[src/rtl/cpu_pkg.sv]
// Shared widths and the MEM/WB pipeline register layout for the 8-bit pipeline.
package cpu_pkg;

  localparam int unsigned DATA_W = 8;
  localparam int unsigned ADDR_W = 8;
  localparam int unsigned REG_W  = 3;

  typedef struct packed {
    logic              valid;
    logic [DATA_W-1:0] ldata;
    logic [DATA_W-1:0] alu;
    logic [REG_W-1:0]  rd;
    logic              regwr;
    logic              m2r;
  } memwb_t;

endpackage

[src/rtl/data_mem_array.sv]
// Byte-wide data memory: synchronous write, combinational read, contents never reset.
module data_mem_array
  import cpu_pkg::*;
#(
  parameter int unsigned DATA_W = cpu_pkg::DATA_W,
  parameter int unsigned ADDR_W = cpu_pkg::ADDR_W
) (
  input  logic              clk,
  input  logic              i_we,
  input  logic [ADDR_W-1:0] i_addr,
  input  logic [DATA_W-1:0] i_wdata,
  output logic [DATA_W-1:0] o_rdata
);

  logic [DATA_W-1:0] r_mem [2**ADDR_W];

  always_ff @(posedge clk) begin
    if (i_we) begin
      r_mem[i_addr] <= i_wdata;
    end
  end

  // Read sees the pre-edge contents, giving read-before-write on a same-address store.
  assign o_rdata = r_mem[i_addr];

endmodule

[src/rtl/data_mem_stage.sv]
// MEM stage: data memory access plus the MEM/WB register with stall/flush handling
// and a sticky flag for simultaneous read+write requests.
module data_mem_stage
  import cpu_pkg::*;
#(
  parameter int unsigned DATA_W = cpu_pkg::DATA_W,
  parameter int unsigned ADDR_W = cpu_pkg::ADDR_W,
  parameter int unsigned REG_W  = cpu_pkg::REG_W
) (
  input  logic              clk,
  input  logic              reset,
  input  logic              exmem_valid,
  input  logic              exmem_mem_rd,
  input  logic              exmem_mem_wr,
  input  logic [ADDR_W-1:0] exmem_addr,
  input  logic [DATA_W-1:0] exmem_alu,
  input  logic [DATA_W-1:0] store_data,
  input  logic [REG_W-1:0]  exmem_rd,
  input  logic              exmem_regwr,
  input  logic              exmem_m2r,
  input  logic              stall,
  input  logic              flush,
  output logic              memwb_valid,
  output logic [DATA_W-1:0] memwb_ldata,
  output logic [DATA_W-1:0] memwb_alu,
  output logic [REG_W-1:0]  memwb_rd,
  output logic              memwb_regwr,
  output logic              memwb_m2r,
  output logic              rw_conflict
);

  logic              w_live;
  logic              w_we;
  logic [DATA_W-1:0] w_rdata;
  memwb_t            w_next;
  memwb_t            r_memwb;
  logic              r_conflict;

  assign w_live = exmem_valid & ~flush & ~stall;
  assign w_we   = w_live & exmem_mem_wr;

  data_mem_array #(
    .DATA_W (DATA_W),
    .ADDR_W (ADDR_W)
  ) u_mem (
    .clk     (clk),
    .i_we    (w_we),
    .i_addr  (exmem_addr),
    .i_wdata (store_data),
    .o_rdata (w_rdata)
  );

  // Bubble whenever the slot is dead (flush or invalid); stall is handled at the register.
  always_comb begin
    w_next = '0;
    if (exmem_valid && !flush) begin
      w_next.valid = 1'b1;
      w_next.ldata = exmem_mem_rd ? w_rdata : '0;
      w_next.alu   = exmem_alu;
      w_next.rd    = exmem_rd;
      w_next.regwr = exmem_regwr;
      w_next.m2r   = exmem_m2r;
    end
  end

  always_ff @(posedge clk or posedge reset) begin
    if (reset) begin
      r_memwb    <= '0;
      r_conflict <= 1'b0;
    end else begin
      if (!stall) begin
        r_memwb <= w_next;
      end
      if (w_live && exmem_mem_rd && exmem_mem_wr) begin
        r_conflict <= 1'b1;
      end
    end
  end

  assign memwb_valid = r_memwb.valid;
  assign memwb_ldata = r_memwb.ldata;
  assign memwb_alu   = r_memwb.alu;
  assign memwb_rd    = r_memwb.rd;
  assign memwb_regwr = r_memwb.regwr;
  assign memwb_m2r   = r_memwb.m2r;
  assign rw_conflict = r_conflict;

endmodule

[config.mk]
export PLATFORM = asap7
export DESIGN_NAME = data_mem_stage
export DESIGN_NICKNAME = d
export VERILOG_FILES = /design/src/rtl/cpu_pkg.sv /design/src/rtl/data_mem_array.sv /design/src/rtl/data_mem_stage.sv
export SDC_FILE = /design/constraint.sdc
export NUM_CORES = 2
export LEC_CHECK = 0
export ABC_AREA = 1
export BUFFER_PORTS_ARGS = -buffer_cell BUFx4_ASAP7_75t_R
export CAP_MARGIN = 5
export CORE_UTILIZATION = 40
export CORNER = BC
export CTS_BUF_LIST = BUFx16f_ASAP7_75t_R
export DETAILED_ROUTE_END_ITERATION = 12
export PLACE_DENSITY = 0.6
export SYNTH_ARGS = -nofsm -noshare
export SYNTH_HDL_FRONTEND = slang
export SYNTH_HIERARCHICAL = 1
export SYNTH_MINIMUM_KEEP_SIZE = 0
export SYNTH_SLANG_ARGS = --single-unit
[constraint.sdc]
# times in ps, capacitances in fF
create_clock -name clk -period 530 [get_ports clk]
set_input_delay 106 -clock clk [delete_from_list [all_inputs] [get_ports clk]]
set_output_delay 106 -clock clk [all_outputs]
set_load 2 [all_outputs]
## After elaboration in Yosys (flattened, before gate mapping)

Memory sizes are Yosys's and may differ from the RTL's.
Index checks and enable logic that the tools add are counted.
Widths: inputs -> output; s select.

- Output and inout bits: 23
- Register bits: 23
- Memories kept: 1
- Input port bits: 36
- Word-level logic and storage cells: 21
- RAM bits: 2048

Memories:

| name | words | bits a word | rd ports | clocked after Yosys merged registers in | write ports | line | RTL |
|---|---|---|---|---|---|---|---|
| u_mem.r_mem | 256 | 8 | 1 | 0 | 1 | data_mem_array.sv:15 | `logic [DATA_W-1:0] r_mem [2**ADDR_W];` |

- Mux-type cells: 4
- Reduce and logical (&&, ||, !) cells: 4
- Bitwise gates (word level): 5

Operators with widths:

| cell | number |
|---|---|
| $mux 22 | 1 |
| $mux 8 | 1 |
| $and 1x1->1 | 3 |
| $logic_and 1x1->1 | 3 |
| $mux 1 | 2 |
| $not 1->1 | 2 |
| $logic_not 1->1 | 1 |

## Longest topological paths before layout

- Depth in word-level cells: 6
- Depth in mapped cells: 16
- Depth with buffers taken out: 13

## Cells and area by module

The synthesis kept the hierarchy.

By module, submodules not included:

| module | seq. area each (um^2) | cells an instance | times used | area an instance (um^2) |
|---|---|---|---|---|
| data_mem_array | 597.197 | 11478 | 1 | 1475.088 |
| data_mem_stage | 8.719 | 124 | 1 | 16.898 |

## Worst setup path before layout

OpenSTA, ideal clock, no wires.

- Path type: input-to-reg
- Start: input flush
- End: memory u_mem.r_mem[163][5]
- Slack: 217.7 ps
- Cell stages on the path: 10
- Library setup time: 7.9 ps
- Arrival: 304.5 ps
- Buffers on the path: 2
- Required time: 522.1 ps
- Path through: INVx2 -> AND4x1 -> INVx1 -> NOR2x2 -> NAND2x2 -> BUFx6f -> NOR2x2 -> BUFx2 -> NOR2x1 -> AO21x1

- Word-level cells in the longest chain between the ends: 6

RTL lines:

| what | line | RTL |
|---|---|---|
| from (decl) | data_mem_stage.sv:22 | `input logic flush,` |
| $not 1->1 | data_mem_stage.sv:39 | `assign w_live = exmem_valid & ~flush & ~stall;` |
| $and 1x1->1 (2 in series) | data_mem_stage.sv:39 |  |
| $and 1x1->1 | data_mem_stage.sv:40 | `assign w_we = w_live & exmem_mem_wr;` |
| via w_we | data_mem_stage.sv:33 | `logic w_we;` |
| $mux 1 | data_mem_array.sv:18 | `if (i_we) begin` |
| $mux 1 (not written as such) | data_mem_array.sv:19 | `r_mem[i_addr] <= i_wdata;` |
| to (decl) | data_mem_array.sv:15 |  |

The timed path passes the listed nets, and every way through them passes these cells.

## Worst setup path after layout

- Start: input exmem_addr[0]
- End: memory u_mem.r_mem[79][2]

RTL lines:

| what | line | RTL |
|---|---|---|
| from (decl) | data_mem_stage.sv:15 | `input logic [ADDR_W-1:0] exmem_addr,` |

Straight into the memory's write port.

==> flow_metrics.tcl <==
set metrics [dict create \
    period_share_pct 76.4 \
    m3_usage_pct 21.5 \
    die-height_um 63.1 \
    die-width_um 63.1 \
    insertion_delay_ps 99 \
    ys_warn_count 33 \
    slew_viol_final 0 \
    finalSetupTns_ps 0 \
    finClkSkew_ps 10.4 \
    hold_slack_ps 25.4 \
    synth_top_area_share_pct 40.0 \
    htree_levels 3 \
    grtUsagem4_pct 1.61 \
    clockBufferDepth 4 \
    status "finished clean" \
    start_util_pct 40.2 \
    synth.largest_area_cell "DFFHQNx1" \
    seq_area_um2 606 \
    wl_m4_um 2630 \
    vdd_drop_max_mv 4.90 \
    rrSetupSlack_ps 298 \
    final_nets 11200 \
    path_class "primary input to register" \
    clkSlewWorstSetupHoldPaths_ps 15 \
    max_stage_delay_ps 86 \
    crit_end "u_mem/r_mem[79][2]" \
    cts-root-buf "BUFx16f" \
    finalSetupViolations 0 \
    diodes 0 \
    drc 0 \
    worstHoldStart "exmem_regwr" \
    worstMarginPinSlew_ps 265 \
    ys_seq_elements 2071 \
    synth.avg_cell_area_um2 0.129 \
    synth.distinct_cells 31 \
    relSlewSlack_pct 17.2 \
    track_usage_pct 10.4 \
    maxCapViolations 0 \
    area_growth_pct 1.90 \
    pin_count 59 \
    arrival_ps 485 \
    via_count 95500 \
    gr-total-overflow 0 \
    grt_max_degree 105 \
    cp_cell_sequence "BUFx12 -> BUFx6f -> NAND2x2 -> NOR2x2 -> NAND2x2 -> NOR2x1 -> NOR2x1 -> AO21x1" \
    dp_cells 11700 \
    r2r-end "memwb_ldata[7]" \
    r2r_start "u_mem/r_mem[7][7]" \
    top_usage_layer "M2" \
    cp-start-kind "primary input" \
    wirelength_um 35500 \
    cts_made_buffers 114 \
    fillCellCount 17300 \
    hp-class "primary input to register" \
    core_region_area_um2 3710 \
    critical_path_buf_inv_count 2 \
    powerDensity_nw_per_um2 7920 \
    die-area_um2 3980 \
    timing.fmax_ghz 2.47 \
    rsz0062_at_grt "false" \
    power.total_mw 12.0 \
    placement.setup.worst_slack_ps 52.0 \
    first_pass_iters 4 \
    cp.required_ps 610 \
    multi_input_area_um2 807 \
    rows 225 \
    layout-drive-gt1-share_pct 6.71 \
    hpwlAfterDp_um 22600 \
    gp_congestion 0.578 \
    cts.sinks 2071 \
    wl_m2_um 15100 \
    wl_m3_um 17200 \
    crit_family "simple AND/OR/NAND/NOR gates" \
    crit_slowest_cell "NOR2x1" \
    end_kind "register" \
    ys_top_cells_by_area "DFFHQNx1 40%, NOR2x1 27%, AO21x1 12%, OAI21x1 7.7%, AOI21x1 5.3%" \
    grt_pass1_wl_um 51800 \
    cts_tree "built" \
    seq_area_frac_synth_pct 40.6 \
    synthCells 11600 \
    drtIter0Drc 1328 \
    layout_setup_ws_ps 125 \
    p_leak_nw 910 \
    grt_pass1_vias 83800 \
    worstPathMaxFanout 41 \
    period_needed_ps 405 \
    numPortBuffers 58 \
    vias_per_cell 8.02 \
    ant_nets 0 \
    post_drt_wl_per_cell_um 2.98 \
    crit_start "exmem_addr[0]" \
    cp.depth 8 \
    gr-usage-m2_pct 26.3 \
    syn_area_um2 1490 \
    r2r_cells 11 \
    final_cells 11900 \
    hold_viol_final 0 \
]
## cells in the mapped netlist
cell	number
INVx3	3
NAND3x2	1
NAND2x2	18
AO21x1	2016
BUFx6f	40
NOR2x1	4560
BUFx12f	4
BUFx5	20
NAND2x1	86
AND3x2	1
AND2x2	7
AND4x1	1
INVx1	50
NOR2x2	157
DFFHQNx1	2048
OR2x2	1
AND2x4	2
OA21x2	32
BUFx4f	3
AND3x4	1
BUFx4	16
TIEHIx1	1
NAND3x1	1
DFFASRHQNx1	23
INVx2	8
AOI21x1	672
OAI21x1	991
BUFx2	609
BUFx3	228
INVx6	1
INVx5	1
## how the worst min path moves through the flow
stage,to,slack [ps],cells past startpoint
2_1_floorplan,rw_conflict,36,1
5_1_grt,memwb_m2r,16,3
3_3_place_gp,rw_conflict,38,1
4_1_cts,memwb_alu[2],0.6,3
3_5_place_dp,rw_conflict,39,1
6_report,memwb_regwr,25,3
## through the flow
stage | utilization [%] | instance area, um2
after global routing | 41.0 | 1520
final | 41.0 | 1520
after global placement | 39.7 | 1470
after CTS | 41.0 | 1520
after floorplan | - | 1490
after detailed placement | 39.7 | 1470
## cells by family (layout without fill, tap and decap cells)
family                 Yosys count  count (layout)  synth area share [%]
AOI/OAI and AO/OA             3711            3711                  25.0
and+or+nand+nor               4836            4836                  29.1
DFF                           2071            2071                  40.6
buffers and inverters          983             591                  5.27
other                            1              23               0.00293
## power breakdown
part	internal [mW]	switching, mW
clock network	2.26	2.28
registers	6.00	0.0797
logic	0.488	0.946
total	8.74	3.30
## layout make-up
type | count | area share (%)
Clock inverter | 83 | 0.484
Inverter | 63 | 0.248
Tie cell | 23 | 0.0662
Multi-Input combinational cell | 8547 | 53.1
Clock buffer | 126 | 2.66
Sequential cell | 2071 | 39.9
Timing Repair Buffer | 319 | 2.28
Tap cell | 677 | 1.30
## repair_timing
action,4_1_cts,5_1_grt
hold buffers,5,0
endpoints found under the setup margin,0,0
endpoints found under the hold margin,5,0
gates resized for setup,0,0
setup buffers,0,0
## worst reg2reg max path: stages, from the launching register on
cell      delay, ps
DFFHQNx1         44
NOR2x1           12
OAI21x1          10
AOI21x1          16
NOR2x1           16
AOI21x1          12
NOR2x1           23
AOI21x1          24
NOR2x1           20
NAND2x1          13
NAND2x1           9
OAI21x1          11
## layer usage
metal / up-vias / share of wire, %
M1: 36700 / -
M2: 54200 / 43
M3: 4278 / 49
M4: 303 / 7.4
M5: 0 / 1.5
M6: 0 / 0
M7: - / 0
## sequential cells by signal, indices dropped and copies added (netlist names)
signal	flops
memwb_regwr	1
memwb_rd	3
memwb_alu	8
memwb_ldata	8
memwb_valid	1
rw_conflict	1
u_mem/r_mem	2048
memwb_m2r	1
## placed cells by master, fill, tap and decap left out, drive strengths merged
master        n
AO21       2016
OA21         32
OAI21       991
AND2          9
DFFASRHQN    23
NAND2       104
AOI21       672
TIEHI        23
INV         140
OR2           1
NAND3         2
CKINVDC       6
AND4          1
NOR2       4717
BUF         445
AND3          2
DFFHQN     2048
(Power assumes the default switching activity.)
